$ cat config.mk
export PLATFORM = ihp-sg13g2
export DESIGN_NAME = mult_accuracy_sweeper
export DESIGN_NICKNAME = d
export VERILOG_FILES = /design/src/rtl/mult_sweep_pkg.sv /design/src/rtl/sweep_delay_line.sv /design/src/rtl/mult_accuracy_sweeper.sv
export SDC_FILE = /design/constraint.sdc
export NUM_CORES = 1
export LEC_CHECK = 0
export ABC_CLOCK_PERIOD_IN_PS = 6150
export BUFFER_PORTS_ARGS = -buffer_cell sg13g2_buf_2
export CAP_MARGIN = 20
export CORE_MARGIN = 35
export CORE_UTILIZATION = 35
export DETAILED_ROUTE_END_ITERATION = 6
export SYNTH_ARGS = -nofsm -noshare
export SYNTH_HDL_FRONTEND = slang
export SYNTH_HIERARCHICAL = 1
export SYNTH_SLANG_ARGS = --single-unit
$ cat constraint.sdc
create_clock -name clk -period 6.15 [get_ports clk]
set_clock_uncertainty 0.15 [all_clocks]
set_input_delay 0.615 -clock clk [delete_from_list [all_inputs] [get_ports clk]]
set_output_delay 0.615 -clock clk [all_outputs]
set_load 0.01 [all_outputs]
$ cat src/rtl/mult_sweep_pkg.sv
// Shared types and width helpers for the multiplier accuracy sweeper.
package mult_sweep_pkg;

    typedef enum logic [1:0] {
        IDLE  = 2'd0,
        SWEEP = 2'd1,
        DONE  = 2'd2
    } sweep_state_t;

    // CNT_W: counters must hold 2^(2W) without wrapping.
    function automatic int cnt_w(input int w);
        return 2 * w + 1;
    endfunction

    // SUM_W: worst-case sum of 2^(2W) error distances, each below 2^(2W).
    function automatic int sum_w(input int w);
        return 4 * w + 1;
    endfunction

endpackage

$ cat src/rtl/sweep_delay_line.sv
// LAT-deep delay of {valid, a, b} aligning issued operands with the multiplier product.
// A LAT=0 instance is a pure pass-through; flush drops in-flight valid bits.
module sweep_delay_line #(
    parameter int W   = 8,
    parameter int LAT = 0
) (
    input  logic         clk,
    input  logic         rst,
    input  logic         flush,
    input  logic         in_valid,
    input  logic [W-1:0] in_a,
    input  logic [W-1:0] in_b,
    output logic         out_valid,
    output logic [W-1:0] out_a,
    output logic [W-1:0] out_b
);

    generate
        if (LAT == 0) begin : g_pass
            logic unused_ctl;
            assign unused_ctl = ^{clk, rst, flush};
            assign out_valid  = in_valid;
            assign out_a      = in_a;
            assign out_b      = in_b;
        end else begin : g_pipe
            logic [LAT-1:0] v_sr;
            logic [W-1:0]   a_sr [LAT];
            logic [W-1:0]   b_sr [LAT];

            always_ff @(posedge clk or posedge rst) begin
                if (rst) begin
                    v_sr <= '0;
                    for (int i = 0; i < LAT; i++) begin
                        a_sr[i] <= '0;
                        b_sr[i] <= '0;
                    end
                end else begin
                    v_sr[0] <= in_valid && !flush;
                    a_sr[0] <= in_a;
                    b_sr[0] <= in_b;
                    for (int i = 1; i < LAT; i++) begin
                        v_sr[i] <= v_sr[i-1] && !flush;
                        a_sr[i] <= a_sr[i-1];
                        b_sr[i] <= b_sr[i-1];
                    end
                end
            end

            assign out_valid = v_sr[LAT-1];
            assign out_a     = a_sr[LAT-1];
            assign out_b     = b_sr[LAT-1];
        end
    endgenerate

endmodule

$ cat src/rtl/mult_accuracy_sweeper.sv
// Exhaustive accuracy sweep of an external multiplier: match/error counts and max error distance.
// Optional MULT_SWEEP_MED_EN adds the sum_err accumulator for mean error distance.
module mult_accuracy_sweeper
    import mult_sweep_pkg::*;
#(
    parameter int W        = 8,
    parameter int PIPE_LAT = 0
) (
    input  logic                  clk,
    input  logic                  rst,
    input  logic                  start,
    input  logic                  abort,
    output logic                  busy,
    output logic                  done,
    output logic [W-1:0]          mult_a,
    output logic [W-1:0]          mult_b,
    input  logic [2*W-1:0]        mult_y,
    output logic [cnt_w(W)-1:0]   match_cnt,
    output logic [cnt_w(W)-1:0]   err_cnt,
    output logic [2*W-1:0]        max_err
`ifdef MULT_SWEEP_MED_EN
    ,
    output logic [sum_w(W)-1:0]   sum_err
`endif
);

    // IDLE: waiting for start | SWEEP: issuing and comparing | DONE: results held
    sweep_state_t   state_q, state_d;

    logic [2*W-1:0] pair_q;
    logic           issue_valid;
    logic           cmp_valid;
    logic [W-1:0]   cmp_a, cmp_b;
    logic [2*W-1:0] exact, diff;
    logic           start_sweep, abort_sweep, cmp_en, last_cmp;

    assign start_sweep = start && (state_q != SWEEP);
    assign abort_sweep = abort && (state_q == SWEEP);
    assign cmp_en      = cmp_valid && (state_q == SWEEP);
    assign last_cmp    = cmp_en && (cmp_a == '1) && (cmp_b == '1);

    always_ff @(posedge clk or posedge rst) begin
        if (rst) state_q <= IDLE;
        else     state_q <= state_d;
    end

    always_comb begin
        state_d = state_q;
        busy    = 1'b0;
        done    = 1'b0;
        case (state_q)
            IDLE: begin
                if (start) state_d = SWEEP;
            end
            SWEEP: begin
                busy = 1'b1;
                if (abort)         state_d = IDLE;
                else if (last_cmp) state_d = DONE;
            end
            DONE: begin
                done = 1'b1;
                if (start) state_d = SWEEP;
            end
            default: state_d = IDLE;
        endcase
    end

    // {a,b} counted as one 2W-bit value gives a-outer, b-inner order for free.
    always_ff @(posedge clk or posedge rst) begin
        if (rst) begin
            pair_q      <= '0;
            issue_valid <= 1'b0;
        end else if (start_sweep) begin
            pair_q      <= '0;
            issue_valid <= 1'b1;
        end else if (abort_sweep) begin
            pair_q      <= '0;
            issue_valid <= 1'b0;
        end else if (issue_valid) begin
            if (pair_q == '1) issue_valid <= 1'b0;
            else              pair_q      <= pair_q + 1'b1;
        end
    end

    assign mult_a = pair_q[2*W-1:W];
    assign mult_b = pair_q[W-1:0];

    sweep_delay_line #(
        .W   (W),
        .LAT (PIPE_LAT)
    ) u_delay (
        .clk       (clk),
        .rst       (rst),
        .flush     (start_sweep || abort_sweep),
        .in_valid  (issue_valid),
        .in_a      (mult_a),
        .in_b      (mult_b),
        .out_valid (cmp_valid),
        .out_a     (cmp_a),
        .out_b     (cmp_b)
    );

    assign exact = {{W{1'b0}}, cmp_a} * {{W{1'b0}}, cmp_b};
    assign diff  = (mult_y >= exact) ? (mult_y - exact) : (exact - mult_y);

    always_ff @(posedge clk or posedge rst) begin
        if (rst) begin
            match_cnt <= '0;
            err_cnt   <= '0;
            max_err   <= '0;
        end else if (start_sweep || abort_sweep) begin
            match_cnt <= '0;
            err_cnt   <= '0;
            max_err   <= '0;
        end else if (cmp_en) begin
            if (diff == '0) match_cnt <= match_cnt + 1'b1;
            else            err_cnt   <= err_cnt + 1'b1;
            if (diff > max_err) max_err <= diff;
        end
    end

`ifdef MULT_SWEEP_MED_EN
    localparam int SUM_W = sum_w(W);

    always_ff @(posedge clk or posedge rst) begin
        if (rst)                              sum_err <= '0;
        else if (start_sweep || abort_sweep)  sum_err <= '0;
        else if (cmp_en)                      sum_err <= sum_err + SUM_W'(diff);
    end
`endif

endmodule

# Yosys cells after proc, flatten, opt, wreduce, memory -nomap -nowiden
# Cells that the tools add are included.
[totals]
regBits = 69
input_bits = 20
out_inout_bits = 68
elab_cells = 66
[op_classes]
add_sub_neg = 5
mul = 1
magnitude_cmp = 2
n_eq_ne = 10
mux = 24
reduce_logical = 18
[op_table]
columns = ["op", "count"]
rows = [
  ["$mux 16", 8],
  ["$mux 17", 6],
  ["$add 17x1->17 const B", 2],
  ["$sub 16x16->16", 2],
  ["$add 16x1->16 const B", 1],
  ["$eq 16x16->1 const B", 1],
  ["$eq 8x8->1 const B", 2],
  ["$ge 16x16->1", 1],
  ["$gt 16x16->1", 1],
  ["$logic_not 16->1", 1],
  ["$mul 8x8->16", 1],
  ["$reduce_and 2->1", 5],
  ["$mux 1", 6],
  ["$mux 2", 3],
  ["$ne 2x1->1 const B", 3],
  ["$ne 3x3->1 const B", 2],
  ["$reduce_bool 2->1", 3],
  ["$logic_and 1x1->1", 5],
  ["$pmux 2 s2", 1],
  ["$reduce_bool 3->1", 1],
  ["$eq 2x1->1 const B", 1],
  ["$eq 2x2->1 const B", 1],
  ["$logic_not 2->1", 1],
  ["$reduce_or 2->1", 1],
  ["$logic_or 1x1->1", 1],
]

# Longest topological paths before layout
# Gate-level depths: netlist of run 1.
[logic_depth]
word_depth = 7
depth_mapped = 39
depth_no_buf = 27

# Modules after synthesis
# The synthesis of run 1 kept the hierarchy.
[by_module_without_submodules]
columns = ["mod", "instances", "cells_per_inst", "area_per_inst_um2", "seq_area_each_um2"]
rows = [
  ["mult_accuracy_sweeper", 1, 1260, 15494.0, 3380.2],
  ["sweep_delay_line", 1, 17, 123.4, 0.0],
]

# Least setup slack after synthesis of run 1
# OpenSTA, ideal clock, no wires.
[synth_timing]
path_type = "register -> register"
startpoint = "register pair_q[4]"
endpoint = "register match_cnt[16]"
arrival_ns = 4.286
setup_slack_ns = 1.594
path_stages_with_launch = 34
n_path_buf = 7
period_less_slack_ns = 4.556
cell_sequence = "dfrbpq_1 -> buf_1 -> buf_4 -> buf_4 -> nand2_1 -> xor2_1 -> mux2_1 -> a221oi_1 -> xnor2_1 -> o21ai_1 -> buf_1 -> a221oi_1 -> nor3_2 -> or3_1 -> buf_4 -> a22oi_1 -> buf_2 -> nand2_1 -> xnor2_1 -> and3_1 -> and4_1 -> and4_2 -> nand3_1 -> nor2_2 -> nand3_1 -> nor2_2 -> and2_2 -> and3_2 -> and2_1 -> buf_2 -> and4_2 -> nand3_1 -> xor2_1 -> nor2_2"
[synth_via]
elab_chain_cells = 6
elab_cells_between_ends = 8
cone_classes = "add/sub (2); mul (1); order compare (1); mux (1); reduce/logical (3)"
[synth_lines]
columns = ["item", "line", "text"]
rows = [
  ["from (decl)", "mult_accuracy_sweeper.sv:30", "logic [2*W-1:0] pair_q;"],
  ["from (signal assigned)", "mult_accuracy_sweeper.sv:81", "else pair_q <= pair_q + 1'b1;"],
  ["$mul 8x8->16 *", "mult_accuracy_sweeper.sv:103", "assign exact = {{W{1'b0}}, cmp_a} * {{W{1'b0}}, cmp_b};"],
  ["$sub 16x16->16 or $ge 16x16->1 (tied branches)", "mult_accuracy_sweeper.sv:104", "assign diff = (mult_y >= exact) ? (mult_y - exact) : (exact - mult_y);"],
  ["$mux 16 *", "mult_accuracy_sweeper.sv:104", ""],
  ["$logic_not 16->1 *", "mult_accuracy_sweeper.sv:116", "if (diff == '0) match_cnt <= match_cnt + 1'b1;"],
  ["$reduce_bool 2->1 (no line) *", "-", ""],
  ["$reduce_and 2->1 (no line) *", "-", ""],
  ["to (signal assigned)", "mult_accuracy_sweeper.sv:116", ""],
  ["to (decl)", "mult_accuracy_sweeper.sv:18", "output logic [cnt_w(W)-1:0] match_cnt,"],
]
# Mark *: on every way between the ends. The rest lies on a longest branch, timed or not.
# A chain may end at the register's enable or synchronous reset.

# Worst setup path after layout of run 1
[layout_timing]
startpoint = "register pair_q[4]"
endpoint = "register max_err[1]"
[layout_via]
elab_chain_cells = 6
elab_cells_between_ends = 11
cone_classes = "add/sub (2); mul (1); order compare (2); mux (4); reduce/logical (2)"
[layout_lines]
columns = ["item", "line", "text"]
rows = [
  ["$mul 8x8->16 *", "mult_accuracy_sweeper.sv:103", ""],
  ["$sub 16x16->16 or $ge 16x16->1 (tied branches)", "mult_accuracy_sweeper.sv:104", ""],
  ["$mux 16 *", "mult_accuracy_sweeper.sv:104", ""],
  ["$gt 16x16->1 or $mux 16 (tied branches)", "mult_accuracy_sweeper.sv:118", "if (diff > max_err) max_err <= diff;"],
  ["$reduce_bool 2->1 (no line) or $mux 16 (tied branches)", "-", ""],
  ["$reduce_and 2->1 (no line) or $mux 16 (tied branches)", "-", ""],
  ["to (signal assigned)", "mult_accuracy_sweeper.sv:118", ""],
  ["to (decl)", "mult_accuracy_sweeper.sv:20", "output logic [2*W-1:0] max_err"],
]
# Mark *: on every way between the ends. The rest lies on a longest branch, timed or not. The select of a mux whose other input is x is not followed.

==> qor.txt, run 1 <==
Area Growth Syn to Fin - 7.49%
Synth Net Count - 1297
Origin of the worst setup path - pair_q[4]
DP Wirelength - 27900 microns
Synth Area per Inst - 12.2 sq um
Clock latency on the worst-skew pair - 0.30 ns
Setup Slack @ Placement - 0.451 ns
Comb power frac - 17.6%
Initial antenna violation count - 0
Grt total ovfl - 0
TritonCTS Sinks - 69
Core Box Area - 0.0439 sq mm
Clock share of power - 37.1%
Vias in the first global route - 8597
Peak VDD IR - 0.00317 V
HP Class - reg2reg
Gpl congestion - 0.525
CP max FO - 8
Worst-Margin Slew - 0.454 ns
I/O Buffers - 87
Flop and latch count out of synthesis - 69
Cell Area, Synth - 0.0156 sq mm
Post-Synthesis Cells - 1277
Status - complete, but fails checks
ANT cells - 0
Drt wl/cell - 24.2 microns
Root Driver - buf_8
Max-cap check violation count - 0
Crit Path Category - reg2reg
Most frequent cells in the layout - nand2_1, nor2_1, xnor2_1
Hold WS - 0.181 ns
Min-delay src - match_cnt[2]
Fin cells - 1379
Failing checks - max-fanout violations
Tap cells - 0
CTS clk-pin slew, worst paths - 0.03 ns
CTS buffer count - 17
Int Pwr - 0.00115 W
Slack of the critical path - 0.609 ns
Htree depth - 4
CTS max path bufs - 2
Vias - 8596
Routed WL - 33300 microns
Final Setup Violations - 0
Rows - 55
CTS tree - done
Slew Viols, Final - 0
First-pass GRT wire length - 53400 microns
Tmin final - 5.54 ns
Final hold violation count - 0
CP peak stage delay - 0.28 ns
CP max-delay cell - and4_1
Flop2flop setup slack - 0.61 ns
Final net count - 1390
Synth area leaders - dfrbpq_1, xnor2_1, nand2_1
Synth top area share - 21.6%
Max_slew headroom - 81.9%
Leak Pwr - 1750 nW
Crit end category - flip-flop
Most used cell along the critical path - buf_1
Tot Pwr - 0.00150 W
Max Fclk - 0.180 GHz
Sequential area share after synthesis - 21.6%
Switching Fraction - 23.2%
Power share of the sequential group - 45.2%
Placed insts - 1342
DRT iter0 DRCs - 423
CP required - 6.17 ns
Critical path data arrival time - 5.56 ns
Post-route ant nets - 0
Die Height - 281 microns
Total GRT Usage - 5.51%
Die area - 0.0791 sq mm
Die Wd - 281 microns
DRC violations left - 0
FF-to-FF Start - pair_q[4]
Most common cell after layout, fill and taps aside - nand2_1
P_sw - 0.000348 W
Synth warn - 4
Pre-antenna DRT Iters - 5
# IOs - 88
Netlist cell types - 35
Final Util - 38.2%
Max-fanout violation count - 1
Final Cycle Share - 90.1%
Initial Util - 35.6%
Pwr dens - 89.4 mW/mm^2
Avg Vias per Cell - 6.23
Largest area contributor in the netlist - dfrbpq_1
Fraction of layout cells with a size suffix above 1 - 9.28%
CP Launch Type - flip-flop
Largest net degree at the start of global routing - 17
==> logic make-up (layout without fill, tap and decap cells) <==
group | after synthesis | after routing | share of synthesized area, %
xor+xnor | 183 | 183 | 17.0
compound gates | 297 | 297 | 19.4
simple gates | 538 | 538 | 30.0
buf+inv | 167 | 269 | 9.27
flops | 69 | 69 | 21.6
mux | 23 | 23 | 2.67
==> layout make-up <==
type / instances / area [sq um]
Clock buffer: 17 / 749
Clock inverter: 11 / 59.9
Fill cell: 2929 / 27100
Inverter: 62 / 337
Multi-Input combinational cell: 1041 / 10800
Sequential cell: 69 / 3380
Timing Repair Buffer: 179 / 1470
==> metal layers <==
metal / GRT usage [%] / vias to the layer above / routed length (microns)
Metal2: 12.8 / 3878 / 16700
Metal3: 9.47 / 154 / 15600
Metal4: 0.0637 / 0 / 990
Metal5: 0 / - / 0
Metal1: - / 4564 / -
==> critical path, delay by kind of cell (launching register included) <==
| kind | cells | cell delay, ns |
|---|---|---|
| AND/OR/NAND/NOR | 11 | 1.64 |
| buffers and inverters | 7 | 1.12 |
| multiplexers | 1 | 0.14 |
| AO/OA/AOI/OAI | 10 | 1.42 |
| XOR/XNOR | 4 | 0.69 |
| flip-flops | 1 | 0.23 |
==> worst paths after layout <==
path | end | cells past startpoint
min in group asynchronous | match_cnt[13] | 2
max | max_err[1] | 33
max reg2reg | max_err[1] | 33
max in group asynchronous | match_cnt[3] | 6
min reg2reg | match_cnt[2] | 2
min | match_cnt[2] | 2
==> state kept, by name, indices dropped and copies added (netlist names) <==
name	cells
err_cnt	17
pair_q	16
state_q	2
match_cnt	17
max_err	16
issue_valid	1
==> synthesized netlist by cell type (all sizes together) <==
library cell / count
a21o: 43
a21oi: 99
a221oi: 24
a22oi: 26
and2: 33
and3: 10
and4: 11
buf: 105
dfrbpq: 69
inv: 62
mux2: 23
nand2: 140
nand2b: 23
nand3: 50
nand3b: 12
nand4: 22
nor2: 135
nor2b: 24
nor3: 40
nor4: 9
o21ai: 105
or2: 22
or3: 7
xnor2: 127
xor2: 56
==> stage by stage <==
stage | setup TNS, ns | area, sq um
floorplan | 0 | 15600
global placement | 0 | 15900
detailed placement | 0 | 15900
CTS | 0 | 16700
global route | -0.00373 | 16800
finish | 0 | 16800
==> what timing repair did <==
| action | 4_1_cts | 5_1_grt |
|---|---|---|
| hold buffers | 0 | 0 |
| gates resized for setup | 0 | 1 |
| setup buffers | 0 | 9 |
| endpoints found under the hold margin | 0 | 0 |
| endpoints found under the setup margin | 0 | 14 |
==> power by group through the flow <==
stage	Clock (W)	Combinational [W]	Sequential [W]
3_5_place_dp	0	0.000265	0.000684
3_3_place_gp	0	0.000261	0.000684
2_1_floorplan	0	0.000198	0.000684
5_1_grt	0.000591	0.000297	0.000683
4_1_cts	0.000569	0.000266	0.000679
6_report	0.000557	0.000264	0.000679
No activity file was read; power rests on OpenSTA's default activity.
==> inputs of run 2 (changes only) <==
--- a/config.mk
+++ b/config.mk
@@ -9,8 +9,9 @@
 export BUFFER_PORTS_ARGS = -buffer_cell sg13g2_buf_2
 export CAP_MARGIN = 20
 export CORE_MARGIN = 35
-export CORE_UTILIZATION = 35
+export CORE_UTILIZATION = 63
 export DETAILED_ROUTE_END_ITERATION = 6
+export PLACE_DENSITY = 0.84
 export SYNTH_ARGS = -nofsm -noshare
 export SYNTH_HDL_FRONTEND = slang
 export SYNTH_HIERARCHICAL = 1
==> run 2 against run 1 <==
  * The run still ends with max-fanout violations unresolved
  * First-iteration DRC count rose by 40%
  * Via count is 2.7% higher
  * Clock power barely moved
  * Combinational power hardly changed
  * Worst hold slack improved by 0.0011 ns
  * Critical path depth decreased by 1
  * Sequential share of layout area barely moved
  * Utilization up 32 points
  * Global-route usage rose by 2.6 points
  * Sequential power about the same
==> qor.txt, run 2 (synthesis gave the netlist of run 1 again) <==
Status - complete, but fails checks
Failing checks - max-fanout violations
Setup TNS - 0 ns
CTS tree - done
Final hold violation count - 0
Final net count - 1387
CP max-delay cell - xnor2_1
Pwr dens - 89.5 mW/mm^2
Final Setup Violations - 0
DRT iter0 DRCs - 591
Avg Vias per Cell - 6.42
Max_slew headroom - 83.4%
Initial Util - 65.8%
Final Util - 70.6%
Die Wd - 227 microns
Flop2flop setup slack - 0.48 ns
Worst-Margin Slew - 0.417 ns
Max-fanout violation count - 1
Grt total ovfl - 0
CP required - 6.17 ns
Gpl congestion - 0.532
FF-to-FF Start - pair_q[4]
Biggest regs - err_cnt x17, match_cnt x17
Hold path depth - 2
Reg2Reg Depth - 32
Root Driver - buf_8
Min-delay src - match_cnt[0]
Origin of the worst setup path - pair_q[4]
Setup Slack @ Placement - 0.510 ns
Peak VDD IR - 0.00234 V
Total GRT Usage - 8.14%
Most frequent cells in the layout - nand2_1, nor2_1, xnor2_1
Fin cells - 1376
CTS max path bufs - 2
Crit end category - flip-flop
Post-route ant nets - 0
DP Wirelength - 26700 microns
CP Launch Type - flip-flop
Max Fclk - 0.176 GHz
Critical path data arrival time - 5.69 ns
Initial antenna violation count - 0
Crit Path Category - reg2reg
Slack of the critical path - 0.481 ns
RSZ-0062 raised after global routing - no
Rows - 40
Die area - 0.0517 sq mm
CTS clk-pin slew, worst paths - 0.03 ns
CP max FO - 8
Largest net degree at the start of global routing - 17
Tmin final - 5.67 ns
I/O Buffers - 87
Drt wl/cell - 23.8 microns
Placed insts - 1339
CTS buffer count - 17
Pre-antenna DRT Iters - 5
Area Growth Syn to Fin - 7.30%
TritonCTS Sinks - 69
First-pass GRT wire length - 51300 microns
ANT cells - 0
Max-cap check violation count - 0
Worst r2r dst - max_err[1]
Routed WL - 32800 microns
Final Cycle Share - 92.2%
Tap cells - 0
Slew Viols, Final - 0
CP peak stage delay - 0.35 ns
Most common cell after layout, fill and taps aside - nand2_1
Fin area - 0.0168 sq mm
Vias - 8831
Post-cts sizing count - 0
Die Height - 227 microns
HP Class - reg2reg
Min-Delay Endpoint - match_cnt[0]
Leak Pwr - 533 nW
Fraction of layout cells with a size suffix above 1 - 9.30%
Core Box Area - 0.0237 sq mm
Htree depth - 4
Placed cell areas - 0.0159 sq mm
# IOs - 88
Vias in the first global route - 8306
DRC violations left - 0
Clock latency on the worst-skew pair - 0.30 ns
[run 2: report_power, final]
part	total, W	internal, W	switching (W)
Combinational	0.000264	0.000101	0.000163
Clock	0.000556	0.000394	0.000162
Sequential	0.000680	0.000656	0.0000236
[run 2: through the flow]
step,hold slack (ns),power [W]
6_report,0.183,0.00150
5_1_grt,0.210,0.00156
4_1_cts,0.185,0.00150
3_5_place_dp,0.174,0.000942
3_3_place_gp,0.170,0.000937
2_1_floorplan,0.150,0.000882
[run 2: layout make-up]
cell class,count,area (sq um)
timing repair buffer,176,1440
clock inverter,11,59.9
multi-input combinational,1041,10800
clock buffer,17,749
fill,1159,6970
inverter,62,337
sequential,69,3380
[run 2: worst max path at each step]
stage / end / slack [ns] / cells past startpoint
3_5_place_dp: max_err[0] / 0.51 / 31
4_1_cts: max_err[0] / 0.49 / 31
5_1_grt: max_err[1] / 0.02 / 33
3_3_place_gp: max_err[2] / 0.73 / 30
6_report: max_err[1] / 0.48 / 32
2_1_floorplan: match_cnt[16] / 1.59 / 33
[run 2: critical path: cells and delay by family, from the launching register on]
family	cells	cell delay [ns]
AOI/OAI and AO/OA	9	1.34
xor gates and xnor gates	6	1.10
buffers and inverters	6	0.90
DFF	1	0.27
muxes	2	0.42
and+or+nand+nor	9	1.36
[run 2: routing by layer]
layer,global-route usage [%],vias up,routed length [microns]
Metal4,0,8,1530
Metal5,0,-,82
Metal3,12.9,322,14400
Metal2,20.4,3950,16800
Metal1,-,4551,-
[run 2: repair_timing]
item                                    CTS  global route
endpoints found under the setup margin    0            13
setup buffers                             0             9
hold buffers                              0             0
==> inputs of run 3 (changes only) <==
--- a/config.mk
+++ b/config.mk
@@ -12,6 +12,7 @@
 export CORE_UTILIZATION = 63
 export DETAILED_ROUTE_END_ITERATION = 6
 export PLACE_DENSITY = 0.84
+export REMOVE_ABC_BUFFERS = 1
 export SYNTH_ARGS = -nofsm -noshare
 export SYNTH_HDL_FRONTEND = slang
 export SYNTH_HIERARCHICAL = 1
==> run 3 against run 2 <==
  * The run still ends with max-fanout violations unresolved
  * Combinational power is 5% higher
  * First-iteration DRC count is 0.68% lower
  * Sequential cell count stayed put
  * Global-route usage is 0.20 points higher
  * Count of clock-buffer cells in the layout unchanged
  * Critical endpoint is now max_err[9]
  * Highest routed layer is now Metal4
==> qor.txt, run 3 (synthesis gave the netlist of run 1 again) <==
Status - complete, but fails checks
Failing checks - max-fanout violations
Flop2flop setup slack - 0.60 ns
Max-fanout violation count - 1
Peak VDD IR - 0.00314 V
ANT cells - 0
CP max-delay cell - a22oi_1
CTS buffer count - 17
Drt wl/cell - 24.4 microns
Placed insts - 1343
Vias in the first global route - 8782
Pre-antenna DRT Iters - 4
Most frequent cells in the layout - nand2_1, nor2_1, xnor2_1
Slack of the critical path - 0.599 ns
Final hold violation count - 0
Initial antenna violation count - 0
Setup TNS - 0 ns
TritonCTS Sinks - 69
Grt total ovfl - 0
Fraction of layout cells with a size suffix above 1 - 9.38%
Hold WS - 0.168 ns
CP required - 6.17 ns
Slew Viols, Final - 0
Tap cells - 0
Final Setup Violations - 0
Max-cap check violation count - 0
HP Class - reg2reg
DP Wirelength - 26600 microns
Biggest regs - err_cnt x17, match_cnt x17
CTS tree - done
Leak Pwr - 529 nW
Avg Vias per Cell - 6.59
Critical path data arrival time - 5.57 ns
Initial Util - 65.8%
Reg2Reg Depth - 31
I/O Buffers - 87
Worst-Margin Slew - 0.456 ns
Tot Pwr - 0.00152 W
Max_slew headroom - 81.8%
Die area - 0.0517 sq mm
Fin cells - 1375
First-pass GRT wire length - 53200 microns
DRT iter0 DRCs - 587
Htree depth - 4
Clock latency on the worst-skew pair - 0.29 ns
Area Growth Syn to Fin - 7.38%
Pwr dens - 90.5 mW/mm^2
Most common cell after layout, fill and taps aside - nand2_1
Vias - 9066
Max Fclk - 0.180 GHz
Crit path capture - max_err[9]
Gpl congestion - 0.506
Hold_buf cts - 0
Final net count - 1386
Core Box Area - 0.0237 sq mm
Rows - 40
RSZ-0062 raised after global routing - no
Post-route ant nets - 0
Origin of the worst setup path - pair_q[10]
CP peak stage delay - 0.31 ns
Crit end category - flip-flop
CP max FO - 8
Filler Cells Inserted - 1171
DRC violations left - 0
Die Height - 227 microns
CP Launch Type - flip-flop
Final Cycle Share - 90.3%
Setup Slack @ Placement - 0.476 ns
# IOs - 88
FF-to-FF Start - pair_q[10]
Die Wd - 227 microns
CTS clk-pin slew, worst paths - 0.03 ns
Tmin final - 5.55 ns
Routed WL - 33500 microns
Root Driver - buf_8
Worst r2r dst - max_err[9]
CTS max path bufs - 2
Crit Path Category - reg2reg
Largest net degree at the start of global routing - 17
Total GRT Usage - 8.34%
[run 3: cell type report]
class	instances	area, sq um	area share (%)
multi-input combinational	1041	10800	64.4
sequential	69	3380	20.2
timing repair buffer	175	1450	8.63
clock buffer	17	749	4.47
inverter	62	337	2.01
clock inverter	11	59.9	0.357
[run 3: where the power goes]
part	switching, W	internal (W)	total, W
logic	0.000171	0.000106	0.000278
clock network	0.000165	0.000394	0.000559
registers	0.0000246	0.000656	0.000681
[run 3: worst min path at each step]
stage                           from          to  slack [ns]  cells past startpoint
after global routing      pair_q[15]  pair_q[15]        0.19                      2
final                     pair_q[15]  pair_q[15]        0.17                      2
after global placement    pair_q[15]  pair_q[15]        0.15                      2
after CTS                 pair_q[15]  pair_q[15]        0.17                      2
after detailed placement  pair_q[15]  pair_q[15]        0.16                      2
after floorplan           state_q[0]  state_q[0]        0.17                      2
[run 3: stage by stage]
stage,util (%),cell area [sq um]
6_report,70.7,16800
5_1_grt,70.7,16800
4_1_cts,70.5,16700
3_5_place_dp,67.1,15900
3_3_place_gp,67.1,15900
2_1_floorplan,-,14500
[run 3: routing by layer]
| metal | part of all wire, % | vias up | GRT usage (%) | routed length [microns] |
|---|---|---|---|---|
| Metal5 | 0 | - | 0 | 0 |
| Metal4 | 6.0 | 0 | 0.0664 | 2010 |
| Metal3 | 42 | 367 | 12.7 | 14000 |
| Metal2 | 52 | 4150 | 21.5 | 17500 |
| Metal1 | - | 4549 | - | - |
[run 3: critical path: cells and delay by family (launching register included)]
family	cells	cell delay, ns
multiplexers	1	0.21
AO/OA/AOI/OAI	14	2.22
flip-flops	1	0.17
XOR/XNOR	3	0.48
AND/OR/NAND/NOR	7	1.26
buffers and inverters	6	0.91
[run 3: repair_timing]
item	in CTS	in global routing
setup buffers	0	4
resized for setup	0	1
endpoints found under the setup margin	0	16
